--- config.mk ---
export PLATFORM = asap7
export DESIGN_NAME = pr_node_responder
export DESIGN_NICKNAME = d
export VERILOG_FILES = /design/src/rtl/pr_node_responder.sv
export SDC_FILE = /design/constraint.sdc
export NUM_CORES = 1
export LEC_CHECK = 0
export BUFFER_PORTS_ARGS = -buffer_cell BUFx2_ASAP7_75t_R
export CAP_MARGIN = 20
export CORE_MARGIN = 1
export CORE_UTILIZATION = 42
export CORNER = WC
export DETAILED_ROUTE_END_ITERATION = 8
export HOLD_SLACK_MARGIN = 3.0
export PLACE_DENSITY = 0.72
export SYNTH_ARGS = -nofsm -noshare
export SYNTH_HDL_FRONTEND = slang
export SYNTH_SLANG_ARGS = --single-unit
--- constraint.sdc ---
# times in ps, capacitances in fF
create_clock -name clk -period 610 [get_ports clk]
set_input_delay 122 -clock clk [delete_from_list [all_inputs] [get_ports clk]]
set_output_delay 122 -clock clk [all_outputs]
set_load 5 [all_outputs]
--- src/rtl/pr_node_responder.sv ---
// pr_node_responder: answers in-order node-value lookups from a snapshot table.
// Each accepted request {id} is queued as {id, value, err} in a small FIFO and
// presented on the rsp_* handshake. The value is captured when the request is
// accepted.
module pr_node_responder #(
  parameter int unsigned N     = 64,
  parameter int unsigned WIDTH = 16,
  parameter int unsigned DEPTH = 2
) (
  input  logic                         clk,
  input  logic                         reset,
  input  logic [N*WIDTH-1:0]           node_vals,
  input  logic                         load,
  input  logic                         req_valid,
  output logic                         req_ready,
  input  logic [5:0]                   req_id,
  output logic                         rsp_valid,
  input  logic                         rsp_ready,
  output logic [WIDTH+5:0]             rsp_data,
  output logic                         rsp_err,
  output logic [$clog2(DEPTH+1)-1:0]   pending,
  output logic [15:0]                  served_cnt
);

  localparam int unsigned CW = $clog2(DEPTH + 1);
  localparam int unsigned PW = (DEPTH > 1) ? $clog2(DEPTH) : 1;
  localparam int unsigned IW = (N > 1) ? $clog2(N) : 1;

  logic [WIDTH-1:0] tbl    [N];
  logic [5:0]       f_id   [DEPTH];
  logic [WIDTH-1:0] f_val  [DEPTH];
  logic             f_err  [DEPTH];
  logic [PW-1:0]    wr_ptr;
  logic [PW-1:0]    rd_ptr;
  logic [CW-1:0]    count;

  logic             id_err;
  logic [WIDTH-1:0] id_val;
  logic             push;
  logic             pop;

  // Advance a FIFO pointer, wrapping modulo DEPTH.
  function automatic logic [PW-1:0] ptr_next(input logic [PW-1:0] p);
    if (p == PW'(DEPTH - 1)) return '0;
    return p + PW'(1);
  endfunction

  // Out-of-range detection; with a full 64-entry table every 6-bit id is legal.
  generate
    if (N >= 64) begin : g_no_err
      always_comb id_err = 1'b0;
    end else begin : g_err
      always_comb id_err = (req_id >= 6'(N));
    end
  endgenerate

  // Table lookup for the incoming request; errored ids carry a zero value.
  always_comb begin
    id_val = '0;
    if (!id_err) id_val = tbl[req_id[IW-1:0]];
  end

  // Handshake qualification. A full FIFO blocks accept even while popping.
  always_comb begin
    req_ready = !reset && !load && (count < CW'(DEPTH));
    rsp_valid = (count != '0);
    push      = req_valid && req_ready;
    pop       = rsp_valid && rsp_ready;
  end

  // Head presentation; outputs are forced to zero while the FIFO is empty.
  always_comb begin
    rsp_data = '0;
    rsp_err  = 1'b0;
    if (rsp_valid) begin
      rsp_data = {f_id[rd_ptr], f_val[rd_ptr]};
      rsp_err  = f_err[rd_ptr];
    end
    pending = count;
  end

  // Snapshot table: cleared by reset, overwritten wholesale on load.
  always_ff @(posedge clk) begin
    if (reset) begin
      for (int unsigned i = 0; i < N; i++) tbl[i] <= '0;
    end else if (load) begin
      for (int unsigned i = 0; i < N; i++) tbl[i] <= node_vals[i*WIDTH +: WIDTH];
    end
  end

  // Response FIFO storage and pointers; occupancy holds on simultaneous push/pop.
  always_ff @(posedge clk) begin
    if (reset) begin
      wr_ptr <= '0;
      rd_ptr <= '0;
      count  <= '0;
      for (int unsigned i = 0; i < DEPTH; i++) begin
        f_id[i]  <= '0;
        f_val[i] <= '0;
        f_err[i] <= 1'b0;
      end
    end else begin
      if (push) begin
        f_id[wr_ptr]  <= req_id;
        f_val[wr_ptr] <= id_val;
        f_err[wr_ptr] <= id_err;
        wr_ptr        <= ptr_next(wr_ptr);
      end
      if (pop) rd_ptr <= ptr_next(rd_ptr);
      if (push && !pop)      count <= count + CW'(1);
      else if (pop && !push) count <= count - CW'(1);
    end
  end

  // Completed-response counter, wrapping naturally at 16 bits.
  always_ff @(posedge clk) begin
    if (reset)    served_cnt <= '0;
    else if (pop) served_cnt <= served_cnt + 16'd1;
  end

endmodule

==> results of run 1 <==
## cell families (layout without fill, tap and decap cells)
kind of cell	after synthesis	in the layout	share of synthesized area, %
simple gates	2096	2096	22.9
buf+inv	1895	1677	16.0
compound gates	1494	1494	21.9
flops	1089	1089	39.0
xor+xnor	9	9	0.179
other cells	1	1	0.00537
## metal layers
metal / share of wire [%] / GRT usage [%] / wire, um
M2: 34 / 30.8 / 8770
M3: 46 / 26.8 / 11800
M4: 15 / 6.23 / 3820
M5: 4.5 / 3.63 / 1150
M6: 0 / 0.00291 / 0
M7: 0.067 / 0.0781 / 17
## through the flow
step / instances / hold WS [ps] / area, um2 / total power, W
after CTS: 6771 / 13.5 / 846 / 0.00424
after global placement: 6647 / 101 / 806 / 0.00257
final: 6772 / 34.8 / 847 / 0.00425
after detailed placement: 6647 / 103 / 806 / 0.00257
after floorplan: 6584 / 98.4 / 815 / 0.00248
after global routing: 6772 / 22.0 / 847 / 0.00433
## worst max path at each step
stage / start / to / slack [ps] / cells after the start
after CTS: pending[0]$_SDFFE_PP0P_ / rsp_data[0] / 8 / 5
final: pending[0]$_SDFFE_PP0P_ / rsp_data[10] / 22 / 5
after floorplan: reset / f_val[0][10]$_SDFFCE_PN0P_ / 111 / 8
after detailed placement: req_id[1] / f_val[1][2]$_SDFFCE_PN0P_ / -41 / 7
after global placement: req_id[1] / f_val[1][2]$_SDFFCE_PN0P_ / -38 / 7
after global routing: pending[0]$_SDFFE_PP0P_ / rsp_data[4] / 2 / 5
## registers in the layout, summed over array words and instances, names as in the netlist, named ones only
| name | cells |
|---|---|
| rd_ptr | 1 |
| pending | 2 |
| tbl | 1024 |
| served_cnt | 16 |
| f_id | 12 |
| f_val | 32 |
| wr_ptr | 1 |
## cell type report
class / count / area (um2)
Sequential cell: 1089 / 318
Fill cell: 9095 / 1080
Tap cell: 406 / 11.8
Clock buffer: 100 / 36.5
Tie cell: 1 / 0.0437
Timing Repair Buffer: 1257 / 97.6
Clock inverter: 19 / 3.16
Multi-Input combinational cell: 3599 / 367
Inverter: 301 / 13.4
## cells in the mapped netlist
master	n	area [um2]
NAND2x1_ASAP7_75t_R	1824	160
BUFx2_ASAP7_75t_R	1523	111
OA211x2_ASAP7_75t_R	1297	151
DFFHQNx1_ASAP7_75t_R	1089	318
INVx1_ASAP7_75t_R	300	13.1
AO33x2_ASAP7_75t_R	128	18.7
OR4x1_ASAP7_75t_R	128	13.1
BUFx3_ASAP7_75t_R	65	5.69
NOR2x1_ASAP7_75t_R	40	3.50
AND5x1_ASAP7_75t_R	32	3.73
AO221x1_ASAP7_75t_R	32	4.67
AND2x2_ASAP7_75t_R	17	1.49
AND4x1_ASAP7_75t_R	16	1.63
AND3x1_ASAP7_75t_R	14	1.22
AO21x1_ASAP7_75t_R	11	0.962
OA21x2_ASAP7_75t_R	11	1.12
OR2x2_ASAP7_75t_R	11	0.962
OAI21x1_ASAP7_75t_R	10	1.17
OR3x1_ASAP7_75t_R	8	0.700
XNOR2x2_ASAP7_75t_R	7	1.12
BUFx4f_ASAP7_75t_R	4	0.467
OR5x1_ASAP7_75t_R	4	0.467
AND3x4_ASAP7_75t_R	1	0.204
AO222x2_ASAP7_75t_R	1	0.175
AO32x1_ASAP7_75t_R	1	0.117
AOI21x1_ASAP7_75t_R	1	0.117
BUFx12f_ASAP7_75t_R	1	0.262
BUFx6f_ASAP7_75t_R	1	0.146
INVx4_ASAP7_75t_R	1	0.0875
NOR2x2_ASAP7_75t_R	1	0.146
OA22x2_ASAP7_75t_R	1	0.146
OA33x2_ASAP7_75t_R	1	0.146
TIELOx1_ASAP7_75t_R	1	0.0437
XNOR2x1_ASAP7_75t_R	1	0.175
XOR2x2_ASAP7_75t_R	1	0.160
## layout by cell type, fill, tap and decap left out, types with 2 or more instances in the layout
cell                   synthesis  routed
OA21x2_ASAP7_75t_R            11      11
XNOR2x2_ASAP7_75t_R            7       7
OR4x1_ASAP7_75t_R            128     128
AO21x1_ASAP7_75t_R            11      11
CKINVDCx8_ASAP7_75t_R          0       2
AND3x1_ASAP7_75t_R            14      14
AND4x1_ASAP7_75t_R            16      16
OR2x2_ASAP7_75t_R             11      11
OR3x1_ASAP7_75t_R              8       8
AO221x1_ASAP7_75t_R           32      32
BUFx5_ASAP7_75t_R              0      34
INVx4_ASAP7_75t_R              1       2
DFFHQNx1_ASAP7_75t_R        1089    1088
BUFx3_ASAP7_75t_R             65      46
AND2x2_ASAP7_75t_R            17      17
BUFx16f_ASAP7_75t_R            0      10
AND5x1_ASAP7_75t_R            32      32
INVx5_ASAP7_75t_R              0       4
OR5x1_ASAP7_75t_R              4       4
OA211x2_ASAP7_75t_R         1297    1297
AO33x2_ASAP7_75t_R           128     128
BUFx2_ASAP7_75t_R           1523    1136
BUFx4f_ASAP7_75t_R             4       3
NOR2x1_ASAP7_75t_R            40      40
INVx1_ASAP7_75t_R            300     297
BUFx24_ASAP7_75t_R             0      70
BUFx6f_ASAP7_75t_R             1      47
NAND2x1_ASAP7_75t_R         1824    1824
INVx6_ASAP7_75t_R              0       4
BUFx10_ASAP7_75t_R             0      10
OAI21x1_ASAP7_75t_R           10      10
INVx3_ASAP7_75t_R              0       5
## what timing repair did
action | in CTS | in global routing
endpoints found under the setup margin | 22 | 0
endpoints found under the hold margin | 0 | 0
gates resized for setup | 6 | 0
hold buffers | 0 | 0
setup buffers | 4 | 0
## power breakdown
group / switching [W] / internal (W) / total [W]
combinational: 0.000314 / 0.000329 / 0.000649
sequential: 0.000102 / 0.00178 / 0.00189
clock: 0.000638 / 0.00107 / 0.00171
==> load_flow_metrics.sql, run 1 <==
INSERT INTO impl_metrics (metric_group, metric, value, unit) VALUES
('critical_path', 'timing_worst_setup_path_type', 'reg2out', ''),
('placement', 'dp_hpwl', '19.8', 'mm'),
('cts', 'sinks_on_the_clock_net', '1089', ''),
('cells_and_area', 'finish.net_count', '7351', ''),
('critical_path', 'reg2reg_to', 'f_val[1][15]$_SDFFCE_PN0P_', ''),
('placement', 'routabilityCongestion', '0.628', ''),
('die', 'die-height', '46.1', 'um'),
('cts', 'cts_buffer_depth', '3', ''),
('global_routing', 'overflow', '0', ''),
('cells_and_area', 'antenna_cells', '0', ''),
('worst_hold_path', 'hold_path_startpoint', 'reset', ''),
('timing', 'period_utilization', '96.4', '%'),
('status', 'outcome', 'completed', ''),
('detailed_routing', 'route.antenna.remaining_nets', '0', ''),
('timing', 'maxSlewViolCount', '0', ''),
('detailed_routing', 'routedWlPerCell', '3.77', 'um'),
('critical_path', 'reg2regPathDepth', '7', ''),
('critical_path', 'reg2reg_slack', '140', 'ps'),
('cts', 'htree_num_levels', '3', ''),
('critical_path', 'max_stage_delay', '79', 'ps'),
('cts', 'clk_latency', '135', 'ps'),
('global_routing', 'grt_pass1_vias', '51064', ''),
('global_routing', 'grt_first_pass_wirelength', '34.5', 'mm'),
('cts', 'cts_tree', 'done', ''),
('cts', 'clk_transition_reported_paths', '21', 'ps'),
('timing', 'final.setup.worst_slack', '21.9', 'ps'),
('timing', 'timing.final.setup_violations', '0', ''),
('logic_synthesis', 'synth_area', '815', 'um2'),
('detailed_routing', 'drt_pass1_iterations', '5', ''),
('critical_path', 'worstSetupStartpointType', 'flip-flop', ''),
('logic_synthesis', 'syn_avg_cell_area', '0.124', 'um2'),
('logic_synthesis', 'syn_inst', '6584', ''),
('logic_synthesis', 'yosysUniqueCellTypes', '35', ''),
('logic_synthesis', 'synth_seq_cells', '1089', ''),
('timing', 'finalSetupTns', '0', 'ps'),
('timing', 'max_freq', '1700', 'MHz'),
('placement', 'dpl_worst_slack', '-40.7', 'ps'),
('cts', 'cts-buffers-inserted', '67', ''),
('critical_path', 'reg2reg_from', 'pending[1]$_SDFFE_PP0P_', ''),
('die', 'dieWidth', '46.1', 'um'),
('cts', 'clock-root-buffer', 'BUFx16f_ASAP7_75t_R', ''),
('critical_path', 'timing.critical_path.buf_inv', '3', ''),
('global_routing', 'grt_start_max_net_pins', '121', ''),
('die', 'floorplan.initialDensity', '42.3', '%'),
('critical_path', 'cp_data_arrival_time', '466', 'ps'),
('cells_and_area', 'area_growth', '3.89', '%'),
('timing', 'finClkSkew', '13.2', 'ps'),
('critical_path', 'cp_cell_sequence', 'AND2x2 -> INVx2 -> BUFx3 -> OA211x2 -> BUFx2', ''),
('detailed_routing', 'num_vias', '58541', ''),
('worst_hold_path', 'worstHoldPathType', 'in2reg', ''),
('worst_hold_path', 'holdPathEnd', 'served_cnt[9]$_SDFFE_PP0P_', ''),
('power_and_ir_drop', 'ir_worst_vdd', '2950', 'uV'),
('detailed_routing', 'wirelength', '25.5', 'mm'),
('die', 'core_area', '0.00193', 'mm2'),
('placement', 'buffer_ports.inserted', '1076', ''),
('flow_run', 'cap_violations', '0', ''),
('logic_synthesis', 'synth.yosys.warnings', '1', ''),
('critical_path', 'critPathTopFamily', 'buffers and inverters', ''),
('critical_path', 'critical_path_fanout_max', '11', ''),
('timing', 'unrepaired_setup_endpoints_after_global_routing', 'false', ''),
('detailed_routing', 'drt-initial-drc-count', '1943', ''),
('timing', 'timing_hold_violations_final', '0', ''),
('critical_path', 'crit_path_top_delay_cell', 'DFFHQNx1_ASAP7_75t_R', ''),
('die', 'floorplan.rows', '162', ''),
('worst_hold_path', 'timing.hold.worst_path_depth', '2', ''),
('logic_synthesis', 'synthesized_net_count', '7619', ''),
('power_and_ir_drop', 'leakage', '9380', 'nW'),
('cells_and_area', 'drive_above_1_share', '44.9', '%'),
('timing', 'max-slew-margin-rel', '9.35', '%'),
('die', 'die-area', '0.00212', 'mm2'),
('detailed_routing', 'drt-vias-per-instance', '8.64', ''),
('die', 'boundaryPins', '1078', ''),
('detailed_routing', 'drcViolationCount', '0', ''),
('timing', 'max_slew.worst_pin.slew', '290', 'ps'),
('critical_path', 'capturing_element_type_of_the_critical_path', 'output pin', ''),
('critical_path', 'worst-endpoint-required', '488', 'ps'),
('global_routing', 'track_usage', '13.8', '%'),
('cells_and_area', 'finalCoreUtilization', '44.0', '%'),
('power_and_ir_drop', 'p_per_area', '5020', 'mW/mm2'),
('timing', 'finalWorstPathRequiredPeriod', '588', 'ps'),
('logic_synthesis', 'seq_area_frac_synth', '39.0', '%');
(Power assumes the default switching activity.)
==> inputs of run 2 (changes only) <==
--- a/config.mk
+++ b/config.mk
@@ -5,6 +5,7 @@
 export SDC_FILE = /design/constraint.sdc
 export NUM_CORES = 1
 export LEC_CHECK = 0
+export ABC_AREA = 1
 export BUFFER_PORTS_ARGS = -buffer_cell BUFx2_ASAP7_75t_R
 export CAP_MARGIN = 20
 export CORE_MARGIN = 1
==> run 2 against run 1 <==
  * Synthesized cell count shrank 12%
  * Sequential share of layout area decreased by 2.4 points
  * Sequential power fell by 4%
  * Non-clock buffer count up 556
  * Critical path type unchanged
  * Largest power group unchanged
==> load_flow_metrics.sql, run 2 <==
INSERT INTO impl_metrics (metric_group, metric, value, unit) VALUES
('status', 'outcome', 'completed', ''),
('global_routing', 'track_usage', '14.5', '%'),
('cts', 'cts-buffers-inserted', '60', ''),
('cells_and_area', 'most_common_library_cell_in_the_layout_ignoring_fill_and_taps', 'BUFx2_ASAP7_75t_R', ''),
('cells_and_area', 'finalCoreUtilization', '50.1', '%'),
('logic_synthesis', 'synth_seq_cells', '1089', ''),
('die', 'floorplan.rows', '157', ''),
('cts', 'sinks_on_the_clock_net', '1089', ''),
('cts', 'clock-root-buffer', 'BUFx16f_ASAP7_75t_R', ''),
('placement', 'dp_hpwl', '19.4', 'mm'),
('cells_and_area', 'mostFrequentLayoutCells', '1686 x BUFx2_ASAP7_75t_R, 1088 x DFFHQNx1_ASAP7_75t_R, 1078 x INVx1_ASAP7_75t_R', ''),
('placement', 'buffer_ports.inserted', '1076', ''),
('critical_path', 'critPathTopFamily', 'buffers and inverters', ''),
('power_and_ir_drop', 'total_power', '0.00408', 'W'),
('logic_synthesis', 'synth_area_leader_cell', 'DFFHQNx1_ASAP7_75t_R', ''),
('die', 'floorplan.initialDensity', '42.3', '%'),
('detailed_routing', 'wirelength', '25.2', 'mm'),
('logic_synthesis', 'synth_area', '763', 'um2'),
('critical_path', 'crit_path_top_delay_cell', 'DFFHQNx2_ASAP7_75t_R', ''),
('logic_synthesis', 'cell_with_the_most_instances_after_synthesis', 'DFFHQNx1_ASAP7_75t_R', ''),
('logic_synthesis', 'syn_avg_cell_area', '0.132', 'um2'),
('detailed_routing', 'drt_pass1_iterations', '5', ''),
('critical_path', 'cp_cell_sequence', 'BUFx4f -> NAND2x1 -> OA211x2 -> BUFx2', ''),
('logic_synthesis', 'synthesized_net_count', '6826', ''),
('critical_path', 'critical_path_fanout_max', '18', ''),
('logic_synthesis', 'area_share_of_the_largest_cell_type_after_synthesis', '41.6', '%'),
('critical_path', 'worstSetupStartpointType', 'flip-flop', ''),
('worst_hold_path', 'worstHoldPathType', 'in2reg', ''),
('cells_and_area', 'biggestRegsByFlops', 'tbl x1024, f_val x32, served_cnt x16', ''),
('logic_synthesis', 'netlist_top_cells_area', 'DFFHQNx1_ASAP7_75t_R 42%, AO22x1_ASAP7_75t_R 18%, AOI21x1_ASAP7_75t_R 12%, NAND2x1_ASAP7_75t_R 8.3%, INVx1_ASAP7_75t_R 6.2%', ''),
('global_routing', 'grt_start_max_net_pins', '116', ''),
('timing', 'finalWorstPathRequiredPeriod', '563', 'ps'),
('logic_synthesis', 'dominantRegCellSynth', 'DFFHQNx1_ASAP7_75t_R', ''),
('logic_synthesis', 'seq_area_frac_synth', '41.6', '%'),
('detailed_routing', 'route.antenna.remaining_nets', '0', ''),
('cells_and_area', 'finish.net_count', '8199', ''),
('critical_path', 'timing_worst_setup_path_type', 'reg2out', ''),
('detailed_routing', 'drt-initial-drc-count', '1185', ''),
('die', 'die-height', '44.6', 'um'),
('global_routing', 'grt_pass1_vias', '53041', ''),
('timing', 'finalSetupTns', '0', 'ps'),
('timing', 'maxSlewViolCount', '0', ''),
('timing', 'max_freq', '1780', 'MHz'),
('global_routing', 'overflow', '0', ''),
('timing', 'timing.final.setup_violations', '0', ''),
('timing', 'unrepaired_setup_endpoints_after_global_routing', 'false', ''),
('cts', 'cts_tree', 'done', ''),
('timing', 'fin_worst_hold_slack', '18.2', 'ps'),
('detailed_routing', 'drt-vias-per-instance', '7.96', ''),
('timing', 'max_slew.worst_pin.slew', '294', 'ps'),
('logic_synthesis', 'synth.yosys.warnings', '1', ''),
('critical_path', 'worst-endpoint-required', '488', 'ps'),
('timing', 'finClkSkew', '19.1', 'ps'),
('cts', 'clk_latency', '141', 'ps'),
('cells_and_area', 'antenna_cells', '0', ''),
('placement', 'routabilityCongestion', '0.607', ''),
('timing', 'period_utilization', '92.3', '%'),
('cts', 'htree_num_levels', '2', ''),
('critical_path', 'timing.critical_path.buf_inv', '2', ''),
('cts', 'clk_transition_reported_paths', '24', 'ps'),
('die', 'boundaryPins', '1078', ''),
('cells_and_area', 'registers.top_by_ff_count', 'tbl', ''),
('cells_and_area', 'design_area', '904', 'um2'),
('critical_path', 'capturing_element_type_of_the_critical_path', 'output pin', ''),
('cts', 'cts_buffer_depth', '3', ''),
('detailed_routing', 'routedWlPerCell', '3.31', 'um'),
('logic_synthesis', 'netlist_top_cells_count', '1089 x DFFHQNx1_ASAP7_75t_R, 1080 x INVx1_ASAP7_75t_R, 1024 x AO22x1_ASAP7_75t_R', ''),
('flow_run', 'cap_violations', '0', ''),
('die', 'die-area', '0.00199', 'mm2'),
('logic_synthesis', 'yosysUniqueCellTypes', '33', ''),
('cells_and_area', 'drive_above_1_share', '28.8', '%'),
('cells_and_area', 'area_growth', '18.5', '%'),
('die', 'dieWidth', '44.6', 'um'),
('timing', 'max-slew-margin-rel', '8.24', '%'),
('cells_and_area', 'flip_flop_count_of_the_largest_register_all_copies_and_words_added', '1024', ''),
('die', 'core_area', '0.00180', 'mm2'),
('logic_synthesis', 'async_flop_share', '0', '%'),
('detailed_routing', 'drcViolationCount', '0', ''),
('placement', 'placed_area', '827', 'um2'),
('power_and_ir_drop', 'ir_worst_vdd', '4160', 'uV'),
('logic_synthesis', 'syn_inst', '5791', ''),
('critical_path', 'cp_data_arrival_time', '441', 'ps'),
('detailed_routing', 'num_vias', '60570', ''),
('power_and_ir_drop', 'leakage', '9570', 'nW'),
('power_and_ir_drop', 'p_per_area', '4510', 'mW/mm2'),
('global_routing', 'grt_first_pass_wirelength', '34.8', 'mm'),
('timing', 'timing_hold_violations_final', '0', ''),
('critical_path', 'max_stage_delay', '99', 'ps');
## run 2: cell families after synthesis
family,count (synthesis),synth area share (%)
DFF,1089,41.6
xor gates and xnor gates,4,0.0841
other,1,0.00573
buffers and inverters,1587,12.3
AOI/OAI and AO/OA,2275,36.4
and+or+nand+nor,835,9.62
## run 2: area by class of cell
type                            count  area (um2)
Clock inverter                     20        3.09
Tie cell                            1      0.0437
Sequential cell                  1089         318
Multi-Input combinational cell   3114         352
Fill cell                        8438         900
Inverter                         1085        48.2
Tap cell                          393        11.5
Clock buffer                       90        33.2
Timing Repair Buffer             1813         139
## run 2: timing repair
item / CTS / global route
hold endpoints to repair: 547 / 0
endpoints found under the setup margin: 22 / 1
resized for setup: 4 / 0
pin swaps: 1 / 1
hold buffers: 547 / 0
setup buffers: 2 / 1
gates cloned: 0 / 0
## run 2: metrics by stage
step                instances  setup WS, ps
floorplan                5791           150
global placement         6945          4.81
detailed placement       6945          5.03
CTS                      7604          7.95
global route             7605          22.6
finish                   7605          46.9
## run 2: metal layers
layer | routed length [um] | track usage [%] | vias up
M6 | 19 | 0.0706 | 6
M4 | 3380 | 5.17 | 893
M5 | 1320 | 4.50 | 10
M7 | 5 | 0.0276 | -
M2 | 9030 | 33.9 | 32964
M1 | - | - | 21960
M3 | 11500 | 27.9 | 4737
## run 2: power breakdown
group / internal (W) / switching, W
clock: 0.000978 / 0.000620
sequential: 0.00177 / 0.0000370
combinational: 0.000280 / 0.000379
total: 0.00303 / 0.00104
## run 2: worst paths after layout
check                           start                         end  slack, ps  depth (start not counted)
max                         flip-flop                 rsp_data[1]         47                          4
min                    node_vals[645]    tbl[40][5]$_SDFFCE_PP0P_         18                          2
max reg2reg   pending[1]$_SDFFE_PP0P_  served_cnt[7]$_SDFFE_PP0P_        140                          8
min reg2reg  f_id[1][3]$_SDFFCE_PN0P_    f_id[1][3]$_SDFFCE_PN0P_         94                          2
==> inputs of run 3 (changes only) <==
--- a/config.mk
+++ b/config.mk
@@ -14,6 +14,7 @@
 export DETAILED_ROUTE_END_ITERATION = 8
 export HOLD_SLACK_MARGIN = 3.0
 export PLACE_DENSITY = 0.72
+export RECOVER_POWER = 25
 export SYNTH_ARGS = -nofsm -noshare
 export SYNTH_HDL_FRONTEND = slang
 export SYNTH_SLANG_ARGS = --single-unit
==> run 3 against run 2 <==
  * The flow now finishes with violations (max-slew violations)
  * Critical path type unchanged
  * Maximum frequency down 0.40%
  * Highest routed layer unchanged
  * Clock-buffer cell count did not move
  * Die area is the same
  * Largest power group unchanged
  * Combinational power hardly changed
  * Critical endpoint unchanged
  * Total power about the same
  * Clock skew down 1.5 ps
  * Non-clock buffer count stayed put
  * Core utilization is essentially flat
  * Sequential share of layout area is essentially flat
  * Sequential power barely moved
  * Design area barely moved
  * Sequential cell count is the same
==> load_flow_metrics.sql, run 3 (synthesis gave the netlist of run 2 again) <==
INSERT INTO impl_metrics (metric_group, metric, value, unit) VALUES
('status', 'outcome', 'complete, but fails checks', ''),
('status', 'failed_checks', 'max-slew violations', ''),
('power_and_ir_drop', 'p_per_area', '4510', 'mW/mm2'),
('timing', 'finalSetupTns', '0', 'ps'),
('power_and_ir_drop', 'ir_worst_vdd', '4160', 'uV'),
('global_routing', 'track_usage', '14.5', '%'),
('timing', 'timing.final.setup_violations', '0', ''),
('power_and_ir_drop', 'leakage', '9550', 'nW'),
('flow_run', 'cap_violations', '0', ''),
('timing', 'unrepaired_setup_endpoints_after_global_routing', 'false', ''),
('timing', 'max-slew-margin-rel', '-31.7', '%'),
('die', 'floorplan.rows', '157', ''),
('detailed_routing', 'num_vias', '60669', ''),
('global_routing', 'grt_pass1_vias', '53041', ''),
('cts', 'htree_num_levels', '2', ''),
('cts', 'clock-root-buffer', 'BUFx16f_ASAP7_75t_R', ''),
('detailed_routing', 'm3_wirelength', '11.5', 'mm'),
('timing', 'max_slew.worst_pin.slew', '421', 'ps'),
('cells_and_area', 'finalNonFillerCells', '7605', ''),
('detailed_routing', 'wirelength', '25.2', 'mm'),
('critical_path', 'capturing_element_type_of_the_critical_path', 'output pin', ''),
('timing', 'final.setup.worst_slack', '44.6', 'ps'),
('cts', 'cts_tree', 'done', ''),
('die', 'die-height', '44.6', 'um'),
('detailed_routing', 'route.antenna.remaining_nets', '0', ''),
('placement', 'dp.cells', '6945', ''),
('die', 'die-area', '0.00199', 'mm2'),
('worst_hold_path', 'timing.hold.worst_path_depth', '2', ''),
('cts', 'clk_latency', '139', 'ps'),
('die', 'boundaryPins', '1078', ''),
('cells_and_area', 'finish.net_count', '8199', ''),
('critical_path', 'reg2reg_from', 'pending[1]$_SDFFE_PP0P_', ''),
('critical_path', 'reg2regPathDepth', '8', ''),
('timing', 'finClkSkew', '17.6', 'ps'),
('die', 'floorplan.initialDensity', '42.3', '%'),
('global_routing', 'grt_start_max_net_pins', '116', ''),
('placement', 'routabilityCongestion', '0.607', ''),
('cells_and_area', 'area_growth', '18.4', '%'),
('timing', 'max_freq', '1770', 'MHz'),
('timing', 'finalWorstPathRequiredPeriod', '565', 'ps'),
('cells_and_area', 'registers.top_by_ff_count', 'tbl', ''),
('detailed_routing', 'drt-vias-per-instance', '7.98', ''),
('critical_path', 'reg2reg_to', 'served_cnt[7]$_SDFFE_PP0P_', ''),
('timing', 'maxSlewViolCount', '179', ''),
('placement', 'dpl_worst_slack', '5.03', 'ps'),
('cts', 'sinks_on_the_clock_net', '1089', ''),
('cells_and_area', 'antenna_cells', '0', ''),
('cts', 'clk_transition_reported_paths', '24', 'ps'),
('cells_and_area', 'drive_above_1_share', '28.8', '%'),
('global_routing', 'overflow', '0', ''),
('critical_path', 'worst-endpoint-required', '488', 'ps'),
('timing', 'fin_worst_hold_slack', '18.5', 'ps'),
('critical_path', 'worstSetupStartpointType', 'flip-flop', ''),
('cells_and_area', 'biggestRegsByFlops', 'tbl x1024, f_val x32, served_cnt x16', ''),
('placement', 'buffer_ports.inserted', '1076', ''),
('cells_and_area', 'mostFrequentLayoutCells', '1696 x BUFx2_ASAP7_75t_R, 1088 x DFFHQNx1_ASAP7_75t_R, 1078 x INVx1_ASAP7_75t_R', ''),
('detailed_routing', 'routedWlPerCell', '3.31', 'um'),
('die', 'dieWidth', '44.6', 'um'),
('detailed_routing', 'route.layer.m2.wl', '9.02', 'mm'),
('detailed_routing', 'm4_routed_wl', '3.38', 'mm'),
('worst_hold_path', 'holdPathEnd', 'tbl[40][5]$_SDFFCE_PP0P_', ''),
('worst_hold_path', 'worstHoldPathType', 'in2reg', ''),
('critical_path', 'cp_data_arrival_time', '443', 'ps'),
('critical_path', 'reg2reg_slack', '141', 'ps'),
('detailed_routing', 'drt_pass1_iterations', '4', ''),
('critical_path', 'timing_worst_setup_path_type', 'reg2out', ''),
('die', 'core_area', '0.00180', 'mm2'),
('cells_and_area', 'most_common_library_cell_in_the_layout_ignoring_fill_and_taps', 'BUFx2_ASAP7_75t_R', ''),
('placement', 'dp_hpwl', '19.4', 'mm'),
('detailed_routing', 'drcViolationCount', '0', ''),
('timing', 'timing_hold_violations_final', '0', ''),
('critical_path', 'critical_path_fanout_max', '18', ''),
('cts', 'cts_buffer_depth', '3', ''),
('cts', 'cts-buffers-inserted', '60', ''),
('timing', 'period_utilization', '92.7', '%'),
('worst_hold_path', 'hold_path_startpoint', 'node_vals[645]', ''),
('detailed_routing', 'drt-initial-drc-count', '1115', ''),
('cells_and_area', 'flip_flop_count_of_the_largest_register_all_copies_and_words_added', '1024', ''),
('global_routing', 'grt_first_pass_wirelength', '34.8', 'mm');
==> run 3: repair_timing <==
item | 4_1_cts | 5_1_grt
gates resized for setup | 4 | 0
endpoints found under the hold margin | 547 | 0
hold buffers | 547 | 0
setup endpoints to repair | 22 | 1
setup buffers | 2 | 1
pin swaps | 1 | 1
==> run 3: critical path, stage by stage, from the launching register on <==
cell	delay (ps)
DFFHQNx2_ASAP7_75t_R	99
BUFx4f_ASAP7_75t_R	61
NAND2x1_ASAP7_75t_R	19
OA211x2_ASAP7_75t_R	72
BUFx2_ASAP7_75t_R	52
==> run 3: through the flow <==
stage / util [%] / total power [W] / cell area (um2)
detailed placement: 45.9 / 0.00247 / 827
CTS: 50.1 / 0.00407 / 904
finish: 50.1 / 0.00408 / 903
global placement: 45.9 / 0.00247 / 827
global route: 50.1 / 0.00416 / 903
floorplan: - / 0.00230 / 763
==> run 3: per-layer routing <==
metal	up-vias	share of wire [%]	track usage (%)
M5	12	5.2	4.50
M3	4810	46	27.9
M7	-	0.024	0.0276
M4	889	13	5.17
M6	6	0.079	0.0706
M2	32992	36	33.9
M1	21960	-	-
==> run 3: area by class of cell <==
| class | count | area (um2) |
|---|---|---|
| multi-input combinational | 3114 | 352 |
| timing repair buffer | 1813 | 138 |
| sequential | 1089 | 318 |
| fill | 8443 | 900 |
| clock buffer | 90 | 33.2 |
| clock inverter | 20 | 3.09 |
| tap | 393 | 11.5 |
| inverter | 1085 | 48.2 |
| tie | 1 | 0.0437 |
==> run 3: report_power, final <==
part / total [W] / switching [W] / internal, W
Clock: 0.00160 / 0.000620 / 0.000978
Combinational: 0.000666 / 0.000380 / 0.000281
Sequential: 0.00181 / 0.0000370 / 0.00177
==> run 3: how the worst max path moves through the flow <==
stage	end	slack, ps	cells after the start
global placement	f_val[0][9]$_SDFFCE_PN0P_	5	11
detailed placement	f_val[1][9]$_SDFFCE_PN0P_	5	11
finish	rsp_data[1]	45	4
floorplan	req_ready	150	5
global route	rsp_data[1]	23	4
CTS	rsp_data[1]	8	4
